<file path="config.mk">
export PLATFORM = asap7
export DESIGN_NAME = mips_muldiv_ctrl_flat
export DESIGN_NICKNAME = d
export VERILOG_FILES = /design/src/rtl/mips_muldiv_if.sv /design/src/rtl/mips_muldiv_ctrl.sv /design/src/flat_wrapper.sv
export SDC_FILE = /design/constraint.sdc
export NUM_CORES = 1
export LEC_CHECK = 0
export BUFFER_PORTS_ARGS = -buffer_cell BUFx3_ASAP7_75t_R
export CAP_MARGIN = 20
export CORE_MARGIN = 2
export CORE_UTILIZATION = 55
export CORNER = WC
export DETAILED_ROUTE_END_ITERATION = 10
export PLACE_DENSITY = 0.79
export SETUP_SLACK_MARGIN = 15.0
export SLEW_MARGIN = 20
export SYNTH_ARGS = -nofsm -noshare
export SYNTH_HDL_FRONTEND = slang
export SYNTH_SLANG_ARGS = --single-unit
</file>
<file path="constraint.sdc">
# times in ps, capacitances in fF
create_clock -name clk -period 920 [get_ports clk]
set_input_delay 46 -clock clk [delete_from_list [all_inputs] [get_ports clk]]
set_output_delay 46 -clock clk [all_outputs]
set_load 1 [all_outputs]
</file>
<file path="src/rtl/mips_muldiv_if.sv">
// mips_muldiv_if: operation, read-stall and HI/LO write-back signals of the multiply/divide unit
// master: issues operations (i_op_*), flushes (i_flush), reports MFHI/MFLO reads (i_hl_rd_req)
// slave:  returns o_op_ready/o_busy/o_stall, the HI/LO write port (o_wr_*) and o_div_by_zero
interface mips_muldiv_if;
  logic        i_op_valid;
  logic [2:0]  i_op_code;
  logic [31:0] i_op_a;
  logic [31:0] i_op_b;
  logic        i_flush;
  logic        i_hl_rd_req;
  logic        o_op_ready;
  logic        o_busy;
  logic        o_stall;
  logic [1:0]  o_wr_en;
  logic [31:0] o_wr_hdata;
  logic [31:0] o_wr_ldata;
  logic        o_div_by_zero;
  modport master (
    output i_op_valid, i_op_code, i_op_a, i_op_b, i_flush, i_hl_rd_req,
    input  o_op_ready, o_busy, o_stall, o_wr_en, o_wr_hdata, o_wr_ldata, o_div_by_zero
  );
  modport slave (
    input  i_op_valid, i_op_code, i_op_a, i_op_b, i_flush, i_hl_rd_req,
    output o_op_ready, o_busy, o_stall, o_wr_en, o_wr_hdata, o_wr_ldata, o_div_by_zero
  );
endinterface

</file>
<file path="src/rtl/mips_muldiv_ctrl.sv">
// mips_muldiv_ctrl: iterative MIPS MULT/MULTU/DIV/DIVU/MTHI/MTLO unit, 32 radix-2 steps per mul/div
// clk, rst: clock and synchronous active-high reset
// bus (mips_muldiv_if.slave): operation request in, ready/busy/stall and HI/LO write port out
// MIPS_MULDIV_DIV_EN: when defined, DIV/DIVU are built in; otherwise they are treated as reserved
module mips_muldiv_ctrl (
  input  logic         clk,
  input  logic         rst,
  mips_muldiv_if.slave bus
);
  typedef enum logic [1:0] {S_IDLE, S_RUN, S_WRITE} state_t;
  state_t      r_state, w_next;
  logic [4:0]  r_cnt;
  logic [2:0]  r_op;
  logic [31:0] r_a, r_b, r_hi, r_lo;
  logic        r_negq;
  logic        w_acc, w_code_ok, w_sgn, w_a_neg, w_b_neg;
  logic [31:0] w_abs_a, w_abs_b;
  logic [32:0] w_sum;
  logic [63:0] w_prod;
`ifdef MIPS_MULDIV_DIV_EN
  logic        r_negr;
  logic [32:0] w_shl;
  logic        w_ge;
  assign w_code_ok = bus.i_op_code[2:1] != 2'b11;
  // restoring step: shift the next dividend bit into the partial remainder
  assign w_shl = {r_hi, r_lo[31]};
  assign w_ge  = w_shl >= {1'b0, r_b};
  always_ff @(posedge clk)
    if (rst) r_negr <= 1'b0;
    else if (w_acc) r_negr <= w_a_neg;
`else
  assign w_code_ok = ~bus.i_op_code[1];
`endif
  assign w_acc   = r_state == S_IDLE && bus.i_op_valid && !bus.i_flush && w_code_ok;
  assign w_sgn   = ~bus.i_op_code[2] & ~bus.i_op_code[0];
  assign w_a_neg = w_sgn & bus.i_op_a[31];
  assign w_b_neg = w_sgn & bus.i_op_b[31];
  assign w_abs_a = w_a_neg ? -bus.i_op_a : bus.i_op_a;
  assign w_abs_b = w_b_neg ? -bus.i_op_b : bus.i_op_b;
  // shift-add step: r_lo holds the remaining multiplier bits, the carry lands in w_sum[32]
  assign w_sum   = {1'b0, r_hi} + (r_lo[0] ? {1'b0, r_b} : 33'd0);
  assign w_prod  = r_negq ? -{r_hi, r_lo} : {r_hi, r_lo};
  always_ff @(posedge clk) r_state <= rst ? S_IDLE : w_next;
  always_comb begin
    w_next = r_state;
    case (r_state)
      S_IDLE:  w_next = w_acc ? (bus.i_op_code[2] ? S_WRITE : S_RUN) : S_IDLE;
      S_RUN:   w_next = bus.i_flush ? S_IDLE : (r_cnt == 5'd31 ? S_WRITE : S_RUN);
      default: w_next = S_IDLE;
    endcase
  end
  always_ff @(posedge clk)
    if (rst) begin
      r_cnt  <= '0;
      r_op   <= '0;
      r_a    <= '0;
      r_b    <= '0;
      r_hi   <= '0;
      r_lo   <= '0;
      r_negq <= 1'b0;
    end else if (w_acc) begin
      r_cnt  <= '0;
      r_op   <= bus.i_op_code;
      r_a    <= bus.i_op_a;
      r_b    <= w_abs_b;
      r_hi   <= '0;
      r_lo   <= w_abs_a;
      r_negq <= w_a_neg ^ w_b_neg;
    end else if (r_state == S_RUN) begin
      r_cnt <= r_cnt + 5'd1;
`ifdef MIPS_MULDIV_DIV_EN
      if (r_op[2:1] == 2'b01)
        {r_hi, r_lo} <= {w_ge ? w_shl[31:0] - r_b : w_shl[31:0], r_lo[30:0], w_ge};
      else
`endif
        {r_hi, r_lo} <= {w_sum, r_lo[31:1]};
    end
  always_comb begin
    bus.o_wr_en       = 2'b00;
    bus.o_wr_hdata    = '0;
    bus.o_wr_ldata    = '0;
    bus.o_div_by_zero = 1'b0;
    if (r_state == S_WRITE) begin
      if (r_op == 3'b100) begin
        bus.o_wr_en    = 2'b10;
        bus.o_wr_hdata = r_a;
      end else if (r_op == 3'b101) begin
        bus.o_wr_en    = 2'b01;
        bus.o_wr_ldata = r_a;
      end
`ifdef MIPS_MULDIV_DIV_EN
      else if (r_op[2:1] == 2'b01) begin
        bus.o_wr_en       = 2'b11;
        bus.o_div_by_zero = r_b == '0;
        bus.o_wr_hdata    = r_b == '0 ? r_a : (r_negr ? -r_hi : r_hi);
        bus.o_wr_ldata    = r_b == '0 ? '1 : (r_negq ? -r_lo : r_lo);
      end
`endif
      else begin
        bus.o_wr_en    = 2'b11;
        bus.o_wr_hdata = w_prod[63:32];
        bus.o_wr_ldata = w_prod[31:0];
      end
    end
  end
  assign bus.o_op_ready = r_state == S_IDLE;
  assign bus.o_busy     = r_state != S_IDLE;
  assign bus.o_stall    = bus.i_hl_rd_req && r_state != S_IDLE;
endmodule

</file>
<file path="src/flat_wrapper.sv">
// flat-port wrapper written by rule: the top's interface ports become plain ports
module mips_muldiv_ctrl_flat 
  (clk, rst, bus_i_op_valid, bus_i_op_code, bus_i_op_a, bus_i_op_b, bus_i_flush, bus_i_hl_rd_req, bus_o_op_ready, bus_o_busy, bus_o_stall, bus_o_wr_en, bus_o_wr_hdata, bus_o_wr_ldata, bus_o_div_by_zero);
  mips_muldiv_if bus_i ();
  input  logic clk;
  input  logic rst;
  input wire logic [$bits(bus_i.i_op_valid)-1:0] bus_i_op_valid;
  input wire logic [$bits(bus_i.i_op_code)-1:0] bus_i_op_code;
  input wire logic [$bits(bus_i.i_op_a)-1:0] bus_i_op_a;
  input wire logic [$bits(bus_i.i_op_b)-1:0] bus_i_op_b;
  input wire logic [$bits(bus_i.i_flush)-1:0] bus_i_flush;
  input wire logic [$bits(bus_i.i_hl_rd_req)-1:0] bus_i_hl_rd_req;
  output wire logic [$bits(bus_i.o_op_ready)-1:0] bus_o_op_ready;
  output wire logic [$bits(bus_i.o_busy)-1:0] bus_o_busy;
  output wire logic [$bits(bus_i.o_stall)-1:0] bus_o_stall;
  output wire logic [$bits(bus_i.o_wr_en)-1:0] bus_o_wr_en;
  output wire logic [$bits(bus_i.o_wr_hdata)-1:0] bus_o_wr_hdata;
  output wire logic [$bits(bus_i.o_wr_ldata)-1:0] bus_o_wr_ldata;
  output wire logic [$bits(bus_i.o_div_by_zero)-1:0] bus_o_div_by_zero;
  assign bus_i.i_op_valid = bus_i_op_valid;
  assign bus_i.i_op_code = bus_i_op_code;
  assign bus_i.i_op_a = bus_i_op_a;
  assign bus_i.i_op_b = bus_i_op_b;
  assign bus_i.i_flush = bus_i_flush;
  assign bus_i.i_hl_rd_req = bus_i_hl_rd_req;
  assign bus_o_op_ready = bus_i.o_op_ready;
  assign bus_o_busy = bus_i.o_busy;
  assign bus_o_stall = bus_i.o_stall;
  assign bus_o_wr_en = bus_i.o_wr_en;
  assign bus_o_wr_hdata = bus_i.o_wr_hdata;
  assign bus_o_wr_ldata = bus_i.o_wr_ldata;
  assign bus_o_div_by_zero = bus_i.o_div_by_zero;
  mips_muldiv_ctrl u_core (.clk(clk), .rst(rst), .bus(bus_i));
endmodule
</file>
Word-level counts from Yosys, hierarchy flattened --
Cells that the tools add are included. Widths: inputs -> output; s select.
Storage, ports and cells: bits in registers 139, bits in latches 0, RAM bits 0, bits in read-only memories 0, input port bits 72, output and inout port bits 70, logic and storage cells 54, memories 0
Operators by class: add/sub/neg operators 5, multiply operators 0, div/mod/pow operators 0, $lt $le $gt $ge 0, equal/unequal tests 5, shifts and indexed selects 0, mux-type cells 20, bitwise operators 7, reduce and logical (&&, ||, !) cells 9
Operator list (count):
- $mux 32 | 11
- $mux 64 | 1
- $neg 32->32 | 2
- $neg 64->64 | 1
- $add 32x33->33 | 1
- $mux 2 | 7
- $eq 3x3->1 const B | 2
- $add 5x1->5 const B | 1
- $eq 5x5->1 const B | 1
- $logic_and 1x1->1 | 4
- $pmux 2 s2 | 1
- $reduce_bool 2->1 | 2
- $and 1x1->1 | 3
- $not 1->1 | 3
- $eq 2x1->1 const B | 1
- $eq 2x2->1 const B | 1
- $logic_not 2->1 | 1
- $reduce_or 2->1 | 1
- $logic_not 1->1 | 1
- $xor 1x1->1 | 1

Longest topological paths before layout --
Gate-level depths: netlist of the first run.
word-level depth 6, mapped depth 18, depth with buffers taken out 10

Least setup slack after synthesis of the first run --
OpenSTA, ideal clock, no wires.
path kind flip-flop to flip-flop, start register u_core.r_lo[0], end register u_core.r_hi[31], data arrival time 915.9 ps, data required time 892.4 ps, slack -23.4 ps, stages on the path, launching flop included 19, path buffers 8, path through DFFHQNx1 -> BUFx2 -> BUFx2 -> BUFx2 -> BUFx2 -> BUFx2 -> BUFx2 -> OR2x2 -> FAx1 -> AND4x1 -> AO221x1 -> AO221x1 -> AOI22x1 -> OA211x2 -> BUFx2 -> OAI21x1 -> AND4x1 -> OA211x2 -> BUFx2
On the way: word-level cells in the longest chain between the ends 2
RTL lines:
- start: declaration | line mips_muldiv_ctrl.sv:14 | logic [31:0] r_a, r_b, r_hi, r_lo;
- start signal: assignment | line mips_muldiv_ctrl.sv:67 | r_lo <= w_abs_a;
- start signal: assignment | line mips_muldiv_ctrl.sv:76 | {r_hi, r_lo} <= {w_sum, r_lo[31:1]};
- $mux 32 | line mips_muldiv_ctrl.sv:41 | assign w_sum = {1'b0, r_hi} + (r_lo[0] ? {1'b0, r_b} : 33'd0);
- $add 32x33->33 | line mips_muldiv_ctrl.sv:41
- end signal: assignment | line mips_muldiv_ctrl.sv:76
- end: declaration | line mips_muldiv_ctrl.sv:14
Every way passes these cells. A chain may end at the register's enable or synchronous reset.

Worst setup path after layout of the first run --
start register u_core.r_lo[0], end output port bus_o_wr_hdata[19]
On the way: word-level cells in the longest chain between the ends 5
RTL lines:
- $neg 64->64 | line mips_muldiv_ctrl.sv:42 | assign w_prod = r_negq ? -{r_hi, r_lo} : {r_hi, r_lo};
- $mux 64 | line mips_muldiv_ctrl.sv:42
- $mux 32 | line mips_muldiv_ctrl.sv:87 | end else if (r_op == 3'b101) begin
- $mux 32 | line mips_muldiv_ctrl.sv:84 | if (r_op == 3'b100) begin
- $mux 32 | line mips_muldiv_ctrl.sv:83 | if (r_state == S_WRITE) begin
- end: declaration | line flat_wrapper.sv:17 | output wire logic [$bits(bus_i.o_wr_hdata)-1:0] bus_o_wr_hdata;
Every way passes these cells.

==> insert_results.sql, run 1 <==
INSERT INTO impl_metrics (metric_group, metric, value, unit) VALUES
('status', 'status', 'complete, no violations', ''),
('die', 'rows', '70', ''),
('routing', 'vias', '16500', ''),
('sta', 'period_minus_slack', '876', 'ps'),
('synthesis', 'syn-cell-area', '200', 'um2'),
('synthesis', 'yosysTopAreaCell', 'DFFHQNx1_ASAP7_75t_R', ''),
('placement', 'placedInstanceArea', '202', 'um2'),
('cts', 'insertion_delay', '131', 'ps'),
('finish', 'final_design_area_no_fill', '219', 'um2'),
('routing', 'drt-total-wl', '5.31', 'mm'),
('die', 'dieArea', '533', 'um2'),
('sta', 'timing.final.hold_violations', '0', ''),
('synthesis', 'synth_top_cell_area_share', '0.202', ''),
('critical_path', 'timing.critical_path.required', '874', 'ps'),
('cts', 'cts.sink_count', '139', ''),
('run', 'timing.max_cap.violations', '0', ''),
('synthesis', 'synth_flop_cell', 'DFFHQNx1_ASAP7_75t_R', ''),
('critical_path', 'crit_fanout', '10', ''),
('global_routing', 'via_count_of_the_first_global_routing_pass', '14200', ''),
('finish', 'layout-area-overhead-vs-synth', '9.18', '%'),
('cts', 'numCtsBuffers', '17', ''),
('critical_path', 'critical_path_class', 'reg2out', ''),
('synthesis', 'async_reset_ff_frac', '0', ''),
('power', 'p_leak', '3210', 'nW'),
('sta', 'maxSlewHeadroom', '0.158', ''),
('die', 'initial_utilization', '0.558', ''),
('global_routing', 'grt_first_pass_wirelength', '7.89', 'mm'),
('global_routing', 'groute.layer.m2.usage', '0.277', ''),
('global_routing', 'globalRoute.busiestLayer', 'M2', ''),
('sta', 'setup_viol', '0', ''),
('synthesis', 'yosys_register_bits', '139', ''),
('power', 'ir_drop', '0.00120', 'V'),
('routing', 'avgViaCountPerCell', '8.41', ''),
('synthesis', 'avg_cell_area_syn', '0.115', 'um2'),
('cts', 'max_buffers_root_to_sink', '2', ''),
('sta', 'max_slew_violation_total_from_the_final_report', '0', ''),
('finish', 'fill_cells', '1814', ''),
('critical_path', 'worstSetupEndpointType', 'output port', ''),
('cts', 'cts.clk_slew.worst_paths', '28', 'ps'),
('synthesis', 'post_synth_num_cell_types', '37', ''),
('routing', 'drcViolationCount', '0', ''),
('global_routing', 'global_route.usage.total', '0.115', ''),
('die', 'chipHeight', '23.1', 'um'),
('placement', 'place_congestion', '0.647', ''),
('placement', 'number_of_input_and_output_port_buffers_inserted', '140', ''),
('placement', 'detailed_place_hpwl', '3.97', 'mm'),
('synthesis', 'sequential_share_of_the_synthesized_area', '0.202', ''),
('sta', 'worst-slew-pin-transition', '269', 'ps'),
('sta', 'max_freq', '1140', 'MHz'),
('synthesis', 'synth_top_cells_by_area', 'DFFHQNx1_ASAP7_75t_R (20%), XNOR2x2_ASAP7_75t_R (9.9%), BUFx2_ASAP7_75t_R (8.5%)', ''),
('die', 'die_w', '23.1', 'um'),
('power', 'powerDensity', '1860', 'nW/um2'),
('sta', 'final.setup_skew', '10.7', 'ps'),
('critical_path', 'worst_setup_path_start_kind', 'flip-flop', ''),
('global_routing', 'grtUsagem4', '0.0382', ''),
('routing', 'drt_iter0_markers', '601', ''),
('finish', 'drive_gt1_frac', '0.469', ''),
('global_routing', 'global_route.usage.m3', '0.217', ''),
('cts', 'ctsRootBufferMaster', 'BUFx4_ASAP7_75t_R', ''),
('cts', 'tritoncts_clock_tree', 'built', ''),
('sta', 'timing.final.crit_share', '0.952', ''),
('die', 'fp.coreArea', '359', 'um2'),
('cts', 'ctsHtreeMaxLevel', '4', ''),
('sta', 'setup-tns-final', '0', 'ps'),
('sta', 'rsz0062_at_grt', 'no', ''),
('die', 'io_pins', '142', ''),
('synthesis', 'yosys_warn_count', '1', ''),
('global_routing', 'maximum_number_of_pins_on_one_net_before_global_route_repair', '69', ''),
('synthesis', 'synth_fp_nets', '1820', ''),
('routing', 'final_antenna_net_count', '0', ''),
('worst_hold_path', 'hold_path_class', 'in2reg', ''),
('finish', 'diodes', '0', ''),
('routing', 'firstDrtPassIters', '4', ''),
('routing', 'routedWlPerCell', '2.70', 'um'),
('cts', 'post-cts-setup-buffers', '0', ''),
('critical_path', 'arrival', '830', 'ps'),
('finish', 'finalNetCount', '1886', ''),
('synthesis', 'synth_cells', '1747', ''),
('global_routing', 'grt_overflow_total', '0', '');
-- cells in the mapped netlist (36+ instances only) --
| master | number |
|---|---|
| NOR2x1_ASAP7_75t_R | 81 |
| OAI21x1_ASAP7_75t_R | 39 |
| DFFHQNx1_ASAP7_75t_R | 139 |
| XOR2x2_ASAP7_75t_R | 44 |
| XNOR2x2_ASAP7_75t_R | 124 |
| AND4x1_ASAP7_75t_R | 36 |
| AOI21x1_ASAP7_75t_R | 47 |
| OR2x2_ASAP7_75t_R | 47 |
| AND3x1_ASAP7_75t_R | 101 |
| AO21x1_ASAP7_75t_R | 139 |
| INVx1_ASAP7_75t_R | 93 |
| NAND2x1_ASAP7_75t_R | 91 |
| AND2x2_ASAP7_75t_R | 121 |
| OR3x1_ASAP7_75t_R | 77 |
| OA211x2_ASAP7_75t_R | 103 |
| OA21x2_ASAP7_75t_R | 70 |
| BUFx2_ASAP7_75t_R | 233 |
-- routing by layer --
| metal | part of all wire | wire length, um | vias up |
|---|---|---|---|
| M1 | - | - | 6171 |
| M6 | 0.00038 | 2 | 2 |
| M7 | 0 | 0 | - |
| M4 | 0.14 | 767 | 138 |
| M2 | 0.37 | 1940 | 8902 |
| M3 | 0.46 | 2430 | 1318 |
| M5 | 0.031 | 163 | 4 |
-- power by group --
group / leakage, nW / internal [mW] / total [mW] / switching [mW]
clock network: 115 / 0.0799 / 0.156 / 0.0763
registers: 366 / 0.150 / 0.161 / 0.0111
logic: 2730 / 0.0467 / 0.0898 / 0.0404
total: 3210 / 0.276 / 0.407 / 0.128
-- cell families (layout without fill, tap and decap cells) --
group                      count (synthesis)  in the layout  share of synthesized area
and+or+nand+nor                          610            610                      0.276
AOI/OAI and AO/OA                        478            478                      0.265
buffers and inverters                    326            405                      0.105
xor gates and xnor gates                 168            168                      0.134
DFF                                      139            139                      0.202
adders and majority gates                 25             25                     0.0167
other                                      1              1                   0.000218
-- stage by stage --
stage / setup WS (ps) / hold slack, ps / util / power, mW / cells
after floorplan: 16.2 / 63.1 / - / 0.234 / 1747
after global placement: 180 / 91.6 / 0.560 / 0.246 / 1812
after detailed placement: 169 / 92.1 / 0.562 / 0.247 / 1816
after CTS: 25.0 / 0.734 / 0.606 / 0.405 / 1958
after global routing: 21.0 / 0.253 / 0.609 / 0.416 / 1966
final: 43.9 / 5.93 / 0.609 / 0.407 / 1966
-- layout make-up --
cell class	count	area, um2	share of cell area
timing repair buffer	280	23.6	0.108
clock inverter	14	3.82	0.0175
inverter	93	4.08	0.0187
tie	1	0.0437	0.000200
clock buffer	18	3.81	0.0174
multi-input combinational	1281	139	0.634
tap	140	4.08	0.0187
sequential	139	40.6	0.186
-- cells in the final DEF, fill, tap and decap left out, drive strengths merged, types with 11 or more instances in the layout --
cell type,netlist,final
AND2,121,121
AND3,101,101
AND4,36,36
AND5,11,11
AO21,139,139
AO221,35,35
AO32,12,12
AOI21,47,47
BUF,233,298
DFFHQN,139,139
INV,93,97
MAJ,24,24
NAND2,91,91
NOR2,81,81
OA21,70,70
OA211,103,103
OAI21,39,39
OR2,47,47
OR3,77,77
OR4,28,28
OR5,11,11
XNOR2,124,124
XOR2,44,44
-- what timing repair did --
item	4_1_cts	5_1_grt
resized for setup	0	2
hold buffers	110	2
endpoints found under the setup margin	0	5
hold endpoints to repair	82	2
-- state kept, by name, indices dropped and copies added (netlist names) --
signal          cells
u_core.r_b         32
u_core.r_op         3
u_core.r_state      2
u_core.r_a         32
u_core.r_negq       1
u_core.r_lo        32
u_core.r_cnt        5
u_core.r_hi        32
-- path summary, 6_finish.rpt --
kind	from	endpoint	slack, ps	cells past startpoint
min	rst	u_core.r_lo[8]$_SDFFE_PP0P_	6	4
max	u_core.r_lo[0]$_SDFFE_PP0P_	bus_o_wr_hdata[19]	44	10
max reg2reg	u_core.r_lo[0]$_SDFFE_PP0P_	u_core.r_hi[31]$_SDFFE_PP0P_	157	11
min reg2reg	u_core.r_op[1]$_SDFFE_PP0P_	u_core.r_op[1]$_SDFFE_PP0P_	94	1
-- worst max-delay path: stages (launching register included) --
cell and delay [ps]:
DFFHQNx3_ASAP7_75t_R 122, AND5x1_ASAP7_75t_R 87, AND3x2_ASAP7_75t_R 72, AND3x1_ASAP7_75t_R 66, AND3x1_ASAP7_75t_R 70, AO21x1_ASAP7_75t_R 64
OA21x2_ASAP7_75t_R 48, OA21x2_ASAP7_75t_R 34, XNOR2x2_ASAP7_75t_R 54, OA211x2_ASAP7_75t_R 49, BUFx3_ASAP7_75t_R 31
No activity file was read; power rests on OpenSTA's default activity.
==> inputs of run 2 (changes only) <==
--- a/config.mk
+++ b/config.mk
@@ -5,13 +5,14 @@
 export SDC_FILE = /design/constraint.sdc
 export NUM_CORES = 1
 export LEC_CHECK = 0
+export ABC_AREA = 1
 export BUFFER_PORTS_ARGS = -buffer_cell BUFx3_ASAP7_75t_R
 export CAP_MARGIN = 20
 export CORE_MARGIN = 2
-export CORE_UTILIZATION = 55
+export CORE_UTILIZATION = 56
 export CORNER = WC
 export DETAILED_ROUTE_END_ITERATION = 10
-export PLACE_DENSITY = 0.79
+export PLACE_DENSITY = 0.8
 export SETUP_SLACK_MARGIN = 15.0
 export SLEW_MARGIN = 20
 export SYNTH_ARGS = -nofsm -noshare
==> run 2 against run 1 <==
  * Global-route usage grew 0.45 points
  * Via count grew 9.6%
  * Flip-flop and latch count is the same
  * Synthesized cell count grew 15%
  * Non-clock buffer count decreased by 7
  * Area after synthesis rose by 8.1%
  * Die area increased by 5.1%
  * Wire length grew 7.0%
  * Register-to-register slack better by 70 ps
  * Clock power up 8%
  * Combinational power is 40% higher
  * Largest cell class unchanged
==> insert_results.sql, run 2 <==
INSERT INTO impl_metrics (metric_group, metric, value, unit) VALUES
('power', 'netSwitchingFraction', '0.310', ''),
('power', 'p_total', '0.455', 'mW'),
('sta', 'setup_viol', '0', ''),
('synthesis', 'yosys_warn_count', '1', ''),
('critical_path', 'startpoint', 'u_core.r_lo[0]$_SDFFE_PP0P_', ''),
('sta', 'setup-tns-final', '0', 'ps'),
('synthesis', 'avg_cell_area_syn', '0.108', 'um2'),
('critical_path', 'timing.critical_path.required', '874', 'ps'),
('finish', 'most_common_library_cell_in_the_layout_ignoring_fill_and_taps', 'INVx1_ASAP7_75t_R', ''),
('critical_path', 'crit_fanout', '14', ''),
('global_routing', 'grt_overflow_total', '0', ''),
('sta', 'timing.final.hold_violations', '0', ''),
('routing', 'firstDrtPassIters', '4', ''),
('global_routing', 'globalRoute.busiestLayer', 'M2', ''),
('worst_hold_path', 'hold-path-endpoint', 'u_core.r_lo[27]$_SDFFE_PP0P_', ''),
('synthesis', 'synth.most_common_cell', 'INVx1_ASAP7_75t_R', ''),
('global_routing', 'global_route.usage.m3', '0.243', ''),
('die', 'die_w', '23.7', 'um'),
('die', 'dieArea', '560', 'um2'),
('critical_path', 'timing.rr.start', 'u_core.r_lo[0]$_SDFFE_PP0P_', ''),
('finish', 'final_design_area_no_fill', '239', 'um2'),
('routing', 'drt_iter0_markers', '302', ''),
('cts', 'cts.sink_count', '139', ''),
('synthesis', 'sequential_share_of_the_synthesized_area', '0.187', ''),
('placement', 'placedInstanceArea', '224', 'um2'),
('power', 'powerDensity', '1900', 'nW/um2'),
('sta', 'final.setup_skew', '8.16', 'ps'),
('routing', 'routedWlPerCell', '2.46', 'um'),
('power', 'power.combinational.fraction', '0.277', ''),
('synthesis', 'post_synth_num_cell_types', '43', ''),
('cts', 'insertion_delay', '129', 'ps'),
('die', 'io_pins', '142', ''),
('power', 'netSwitchingPower', '0.141', 'mW'),
('cts', 'tritoncts_clock_tree', 'built', ''),
('routing', 'vias', '18100', ''),
('global_routing', 'maximum_number_of_pins_on_one_net_before_global_route_repair', '93', ''),
('status', 'status', 'complete, no violations', ''),
('die', 'rows', '72', ''),
('worst_hold_path', 'whs_path_depth', '5', ''),
('power', 'power.sequential.fraction', '0.352', ''),
('sta', 'maxSlewHeadroom', '0.218', ''),
('routing', 'final_antenna_net_count', '0', ''),
('finish', 'most-common-layout-cells', 'INVx1_ASAP7_75t_R (271), AOI21x1_ASAP7_75t_R (220), NAND2x1_ASAP7_75t_R (218)', ''),
('synthesis', 'synth_top_cells_by_area', 'DFFHQNx1_ASAP7_75t_R (19%), AOI21x1_ASAP7_75t_R (12%), NAND2x1_ASAP7_75t_R (8.8%)', ''),
('critical_path', 'worst_setup_path_start_kind', 'flip-flop', ''),
('sta', 'max_slew_violation_total_from_the_final_report', '0', ''),
('cts', 'cts.hold.buffers_added', '106', ''),
('power', 'ir_drop', '0.00123', 'V'),
('sta', 'period_minus_slack', '779', 'ps'),
('cts', 'post-cts-setup-buffers', '0', ''),
('synthesis', 'syn-cell-area', '217', 'um2'),
('routing', 'drcViolationCount', '0', ''),
('placement', 'place_congestion', '0.623', ''),
('power', 'cellInternalPower', '0.310', 'mW'),
('sta', 'rsz0062_at_grt', 'no', ''),
('worst_hold_path', 'hold_path_class', 'in2reg', ''),
('die', 'fp.coreArea', '381', 'um2'),
('cts', 'post_cts.resized_instances', '0', ''),
('global_routing', 'grtUsagem4', '0.0402', ''),
('synthesis', 'synth_fp_nets', '2074', ''),
('sta', 'whs', '4.70', 'ps'),
('critical_path', 'worstSetupEndpointType', 'output port', ''),
('run', 'timing.max_cap.violations', '0', ''),
('synthesis', 'yosysTopAreaCell', 'DFFHQNx1_ASAP7_75t_R', ''),
('synthesis', 'async_reset_ff_frac', '0', ''),
('critical_path', 'r2r_end', 'u_core.r_hi[23]$_SDFFE_PP0P_', ''),
('power', 'p_leak', '3340', 'nW'),
('placement', 'detailed_place_hpwl', '4.46', 'mm'),
('synthesis', 'synth_flop_cell', 'DFFHQNx1_ASAP7_75t_R', ''),
('die', 'initial_utilization', '0.568', ''),
('placement', 'detailedPlace.worstSlack', '243', 'ps'),
('synthesis', 'synth_cells', '2001', ''),
('sta', 'worst-slew-pin-transition', '250', 'ps'),
('routing', 'avgViaCountPerCell', '7.86', ''),
('synthesis', 'yosys_register_bits', '139', ''),
('worst_hold_path', 'min_from', 'bus_i_op_a[27]', ''),
('die', 'chipHeight', '23.7', 'um'),
('synthesis', 'synth.top_cells.by_count', 'INVx1_ASAP7_75t_R (278), AOI21x1_ASAP7_75t_R (220), NAND2x1_ASAP7_75t_R (218)', ''),
('sta', 'timing.final.crit_share', '0.846', ''),
('finish', 'finalNetCount', '2225', ''),
('finish', 'drive_gt1_frac', '0.318', ''),
('power', 'clockPowerShare', '0.371', ''),
('sta', 'max_freq', '1280', 'MHz'),
('cts', 'cts.clk_slew.worst_paths', '25', 'ps'),
('sta', 'setup_ws', '141', 'ps'),
('cts', 'max_buffers_root_to_sink', '2', ''),
('placement', 'number_of_input_and_output_port_buffers_inserted', '140', ''),
('synthesis', 'synth_top_cell_area_share', '0.187', ''),
('global_routing', 'grt_first_pass_wirelength', '8.66', 'mm'),
('critical_path', 'arrival', '733', 'ps'),
('critical_path', 'ff2ff_path_depth', '10', ''),
('cts', 'ctsHtreeMaxLevel', '4', ''),
('global_routing', 'global_route.usage.total', '0.120', ''),
('critical_path', 'ff2ff_setup_slack', '226', 'ps'),
('critical_path', 'critical_path_class', 'reg2out', ''),
('finish', 'layout-area-overhead-vs-synth', '10.5', '%'),
('finish', 'diodes', '0', ''),
('global_routing', 'groute.layer.m2.usage', '0.273', ''),
('cts', 'numCtsBuffers', '17', ''),
('cts', 'ctsRootBufferMaster', 'BUFx4_ASAP7_75t_R', ''),
('global_routing', 'via_count_of_the_first_global_routing_pass', '16200', ''),
('routing', 'drt-total-wl', '5.68', 'mm');
==> run 2: logic make-up after synthesis <==
kind of cell	share of synthesized area
other	0.000202
buffers and inverters	0.108
AOI/OAI and AO/OA	0.346
and+or+nand+nor	0.301
DFF	0.187
adders and majority gates	0.000943
xor gates and xnor gates	0.0563
==> run 2: stage by stage <==
| stage | util | instances |
|---|---|---|
| 2_1_floorplan | - | 2001 |
| 3_3_place_gp | 0.586 | 2160 |
| 3_5_place_dp | 0.588 | 2162 |
| 4_1_cts | 0.625 | 2299 |
| 5_1_grt | 0.628 | 2308 |
| 6_report | 0.628 | 2308 |
==> run 2: power by group through the flow <==
stage	registers (mW)	logic (mW)	clock network (mW)
floorplan	0.161	0.102	0
global route	0.160	0.131	0.173
CTS	0.160	0.123	0.168
global placement	0.164	0.116	0
finish	0.160	0.126	0.169
detailed placement	0.164	0.117	0
==> run 2: worst max-delay path, stage by stage (launching register included) <==
cell and delay, ps:
DFFHQNx3_ASAP7_75t_R 157, NAND2x2_ASAP7_75t_R 47, NOR2x2_ASAP7_75t_R 33, NAND2x2_ASAP7_75t_R 41, NOR2x2_ASAP7_75t_R 33, AND2x4_ASAP7_75t_R 39
AOI21x1_ASAP7_75t_R 79, NOR2x1_ASAP7_75t_R 54, AOI21x1_ASAP7_75t_R 27, NAND2x1_ASAP7_75t_R 24, AOI21x1_ASAP7_75t_R 24, BUFx3_ASAP7_75t_R 39
==> run 2: area by class of cell <==
cell class,instances,area (um2)
multi-input combinational,1439,152
sequential,139,40.6
clock inverter,3,0.539
timing repair buffer,273,23.1
tap,144,4.20
inverter,281,12.5
tie,1,0.0437
fill,1951,142
clock buffer,28,5.89
==> run 2: routing by layer <==
layer,part of all wire,vias up,wire length [um]
M4,0.14,138,793
M3,0.49,1407,2760
M7,0,-,0
M2,0.35,9712,1980
M5,0.025,6,140
M6,0.00035,0,2
M1,-,6867,-
==> run 2: how the worst max path moves through the flow <==
stage,to,cells past startpoint
floorplan,u_core.r_hi[17]$_SDFFE_PP0P_,13
global placement,u_core.r_hi[12]$_SDFFE_PP0P_,10
detailed placement,u_core.r_hi[23]$_SDFFE_PP0P_,10
CTS,bus_o_wr_hdata[31],11
global route,bus_o_wr_hdata[31],11
finish,bus_o_wr_hdata[31],11
==> inputs of run 3 (changes only) <==
--- a/config.mk
+++ b/config.mk
@@ -5,14 +5,14 @@
 export SDC_FILE = /design/constraint.sdc
 export NUM_CORES = 1
 export LEC_CHECK = 0
-export ABC_AREA = 1
+export ABC_AREA = 0
 export BUFFER_PORTS_ARGS = -buffer_cell BUFx3_ASAP7_75t_R
 export CAP_MARGIN = 20
 export CORE_MARGIN = 2
-export CORE_UTILIZATION = 56
+export CORE_UTILIZATION = 61
 export CORNER = WC
 export DETAILED_ROUTE_END_ITERATION = 10
-export PLACE_DENSITY = 0.8
+export PLACE_DENSITY = 0.83
 export SETUP_SLACK_MARGIN = 15.0
 export SLEW_MARGIN = 20
 export SYNTH_ARGS = -nofsm -noshare
==> constraint.sdc (replaced) <==
# times in ps, capacitances in fF
create_clock -name clk -period 750 [get_ports clk]
set_input_delay 37.5 -clock clk [delete_from_list [all_inputs] [get_ports clk]]
set_output_delay 37.5 -clock clk [all_outputs]
set_load 1 [all_outputs]
==> run 3 against run 2 <==
  * First-iteration DRC count up 93%
  * Global-route usage rose by 0.79 points
  * Wire length shrank 5.0%
  * Via count is 5.0% lower
  * Clock skew is 1.1 ps higher
  * Flip-flop and latch count did not move
  * Combinational power shrank 4%
  * Count of clock-buffer cells in the layout down 4
  * Worst hold slack got worse by 2.8 ps
  * Total power rose by 11%
  * Non-clock buffer count increased by 65
  * Critical path type unchanged
  * Largest cell class unchanged
  * Largest power group is now registers
  * Highest routed layer unchanged
==> insert_results.sql, run 3 (synthesized netlist as in run 1, its figures left out) <==
INSERT INTO impl_metrics (metric_group, metric, value, unit) VALUES
('cts', 'cts.sink_count', '139', ''),
('cts', 'cts.clk_slew.worst_paths', '28', 'ps'),
('critical_path', 'critical_path.slowest_cell', 'DFFHQNx1_ASAP7_75t_R', ''),
('die', 'rows', '66', ''),
('global_routing', 'global_route.usage.total', '0.127', ''),
('critical_path', 'cpPeakStageDelay', '89', 'ps'),
('finish', 'layout-area-overhead-vs-synth', '10.9', '%'),
('power', 'ir_drop', '0.00164', 'V'),
('die', 'initial_utilization', '0.623', ''),
('power', 'p_leak', '3290', 'nW'),
('global_routing', 'globalRoute.busiestLayer', 'M2', ''),
('critical_path', 'timing.critical_path.cells', 'AND4x2 > AND3x4 > AND5x2 > AND3x2 > BUFx3 > AO21x1 > OA21x2 > XNOR2x2 > OA211x2 > BUFx3', ''),
('global_routing', 'grtUsagem4', '0.0461', ''),
('cts', 'insertion_delay', '128', 'ps'),
('finish', 'diodes', '0', ''),
('critical_path', 'critical_path_buf_inv_count', '2', ''),
('routing', 'drcViolationCount', '0', ''),
('sta', 'setup_ws', '12.6', 'ps'),
('routing', 'wl_m2', '1.80', 'mm'),
('cts', 'max_buffers_root_to_sink', '2', ''),
('finish', 'fill_cells', '1508', ''),
('routing', 'drt-total-wl', '5.40', 'mm'),
('critical_path', 'ff2ff_setup_slack', '33', 'ps'),
('critical_path', 'crit_family', 'simple AND/OR/NAND/NOR gates', ''),
('critical_path', 'crit_top_cell', 'BUFx3_ASAP7_75t_R', ''),
('routing', 'avgViaCountPerCell', '8.55', ''),
('routing', 'route.m4.wl', '909', 'um'),
('die', 'die_w', '22.1', 'um'),
('sta', 'timing.final.hold_violations', '0', ''),
('global_routing', 'groute.layer.m2.usage', '0.298', ''),
('global_routing', 'grt_overflow_total', '0', ''),
('finish', 'most-common-layout-cells', 'BUFx2_ASAP7_75t_R (181), BUFx3_ASAP7_75t_R (151), AO21x1_ASAP7_75t_R (138)', ''),
('die', 'dieArea', '489', 'um2'),
('routing', 'final_antenna_net_count', '0', ''),
('critical_path', 'worst_setup_path_start_kind', 'flip-flop', ''),
('power', 'p_total', '0.507', 'mW'),
('sta', 'max_freq', '1360', 'MHz'),
('routing', 'drt_iter0_markers', '584', ''),
('routing', 'vias', '17200', ''),
('die', 'fp.coreArea', '321', 'um2'),
('die', 'chipHeight', '22.1', 'um'),
('cts', 'ctsHtreeMaxLevel', '4', ''),
('routing', 'm3RoutedLength', '2.57', 'mm'),
('finish', 'drive_gt1_frac', '0.495', ''),
('power', 'powerDensity', '2280', 'nW/um2'),
('run', 'timing.max_cap.violations', '0', ''),
('cts', 'tritoncts_clock_tree', 'built', ''),
('global_routing', 'global_route.usage.m3', '0.252', ''),
('sta', 'whs', '1.86', 'ps'),
('routing', 'firstDrtPassIters', '4', ''),
('finish', 'layout.cells.non_filler', '2016', ''),
('placement', 'number_of_input_and_output_port_buffers_inserted', '140', ''),
('sta', 'setup_viol', '0', ''),
('placement', 'placedCellCount', '1832', ''),
('critical_path', 'worstSetupEndpointType', 'output port', ''),
('sta', 'max_slew_violation_total_from_the_final_report', '0', ''),
('sta', 'worst-slew-pin-transition', '249', 'ps'),
('die', 'io_pins', '142', ''),
('finish', 'most_common_library_cell_in_the_layout_ignoring_fill_and_taps', 'BUFx2_ASAP7_75t_R', ''),
('critical_path', 'critical_path_class', 'reg2out', ''),
('sta', 'period_minus_slack', '737', 'ps'),
('global_routing', 'maximum_number_of_pins_on_one_net_before_global_route_repair', '82', ''),
('sta', 'maxSlewHeadroom', '0.221', ''),
('global_routing', 'grt_first_pass_wirelength', '8.04', 'mm'),
('sta', 'timing.final.crit_share', '0.983', ''),
('status', 'status', 'complete, no violations', ''),
('placement', 'detailed_place_hpwl', '3.89', 'mm'),
('cts', 'numCtsBuffers', '17', ''),
('critical_path', 'timing.critical_path.required', '713', 'ps'),
('cts', 'ctsRootBufferMaster', 'BUFx4_ASAP7_75t_R', ''),
('placement', 'detailedPlace.worstSlack', '25.2', 'ps'),
('worst_hold_path', 'hold_path_class', 'in2reg', ''),
('sta', 'final.setup_skew', '9.22', 'ps'),
('critical_path', 'crit_fanout', '6', ''),
('global_routing', 'via_count_of_the_first_global_routing_pass', '14800', ''),
('placement', 'place_congestion', '0.630', ''),
('routing', 'routedWlPerCell', '2.68', 'um'),
('critical_path', 'arrival', '700', 'ps'),
('sta', 'rsz0062_at_grt', 'yes', ''),
('finish', 'finalNetCount', '1944', '');
-- run 3: changes by cell type in the layout (fill, tap and decap cells not counted), moves of 54 or more --
| cell | change |
|---|---|
| NOR2x1_ASAP7_75t_R | -98 |
| OA21x2_ASAP7_75t_R | -73 |
| OA211x2_ASAP7_75t_R | +67 |
| BUFx2_ASAP7_75t_R | +54 |
| NAND2x1_ASAP7_75t_R | -127 |
| XNOR2x2_ASAP7_75t_R | +116 |
| AOI21x1_ASAP7_75t_R | -173 |
| OR3x1_ASAP7_75t_R | +59 |
| OAI21x1_ASAP7_75t_R | -93 |
| INVx1_ASAP7_75t_R | -179 |
-- run 3: worst paths after layout --
path / end / depth (start not counted) / start
worst max-delay path: bus_o_wr_hdata[18] / 10 / u_core.r_lo[16]$_SDFFE_PP0P_
worst max register to register: u_core.r_hi[31]$_SDFFE_PP0P_ / 11 / u_core.r_lo[0]$_SDFFE_PP0P_
worst min-delay path: u_core.r_lo[18]$_SDFFE_PP0P_ / 5 / bus_i_op_a[18]
worst min register to register: u_core.r_op[1]$_SDFFE_PP0P_ / 1 / u_core.r_op[1]$_SDFFE_PP0P_
-- run 3: layout make-up --
class	count	area, um2	area share
clock inverter	8	1.20	0.00538
multi-input combinational	1281	140	0.630
clock buffer	24	4.96	0.0223
tap	132	3.85	0.0173
inverter	93	4.08	0.0184
timing repair buffer	338	27.4	0.123
sequential	139	40.6	0.183
tie	1	0.0437	0.000197
-- run 3: worst reg2reg max path, stage delays in order, from the launching register on --
cell	delay, ps
DFFHQNx3_ASAP7_75t_R	111
BUFx3_ASAP7_75t_R	51
OR3x1_ASAP7_75t_R	65
FAx1_ASAP7_75t_R	67
AND4x1_ASAP7_75t_R	68
AO221x1_ASAP7_75t_R	45
AO221x1_ASAP7_75t_R	61
AOI22x1_ASAP7_75t_R	24
OA211x2_ASAP7_75t_R	69
OAI21x1_ASAP7_75t_R	40
AND4x1_ASAP7_75t_R	52
OA211x2_ASAP7_75t_R	39
-- run 3: power by group --
part / leakage, nW / switching, mW / internal, mW / total, mW
combinational: 2810 / 0.0552 / 0.0626 / 0.121
sequential: 368 / 0.0112 / 0.184 / 0.196
clock: 116 / 0.0774 / 0.113 / 0.191
-- run 3: what timing repair did --
action | in CTS | in global routing
resized for setup | 15 | 13
setup buffers | 15 | 16
hold buffers | 115 | 2
hold endpoints to repair | 93 | 2
pin swaps | 5 | 9
setup endpoints to repair | 38 | 17
-- run 3: metal layers --
metal / up-vias / part of all wire
M1: 6287 / -
M2: 9143 / 0.33
M3: 1662 / 0.48
M4: 137 / 0.17
M5: 3 / 0.021
M6: 0 / 0.00037
M7: - / 0
-- run 3: metrics by stage --
stage | setup TNS, ps | area [um2] | utilization
floorplan | -53.0 | 202 | -
global placement | 0 | 203 | 0.632
detailed placement | 0 | 203 | 0.632
CTS | 0 | 220 | 0.683
global route | 0 | 222 | 0.691
finish | 0 | 222 | 0.691
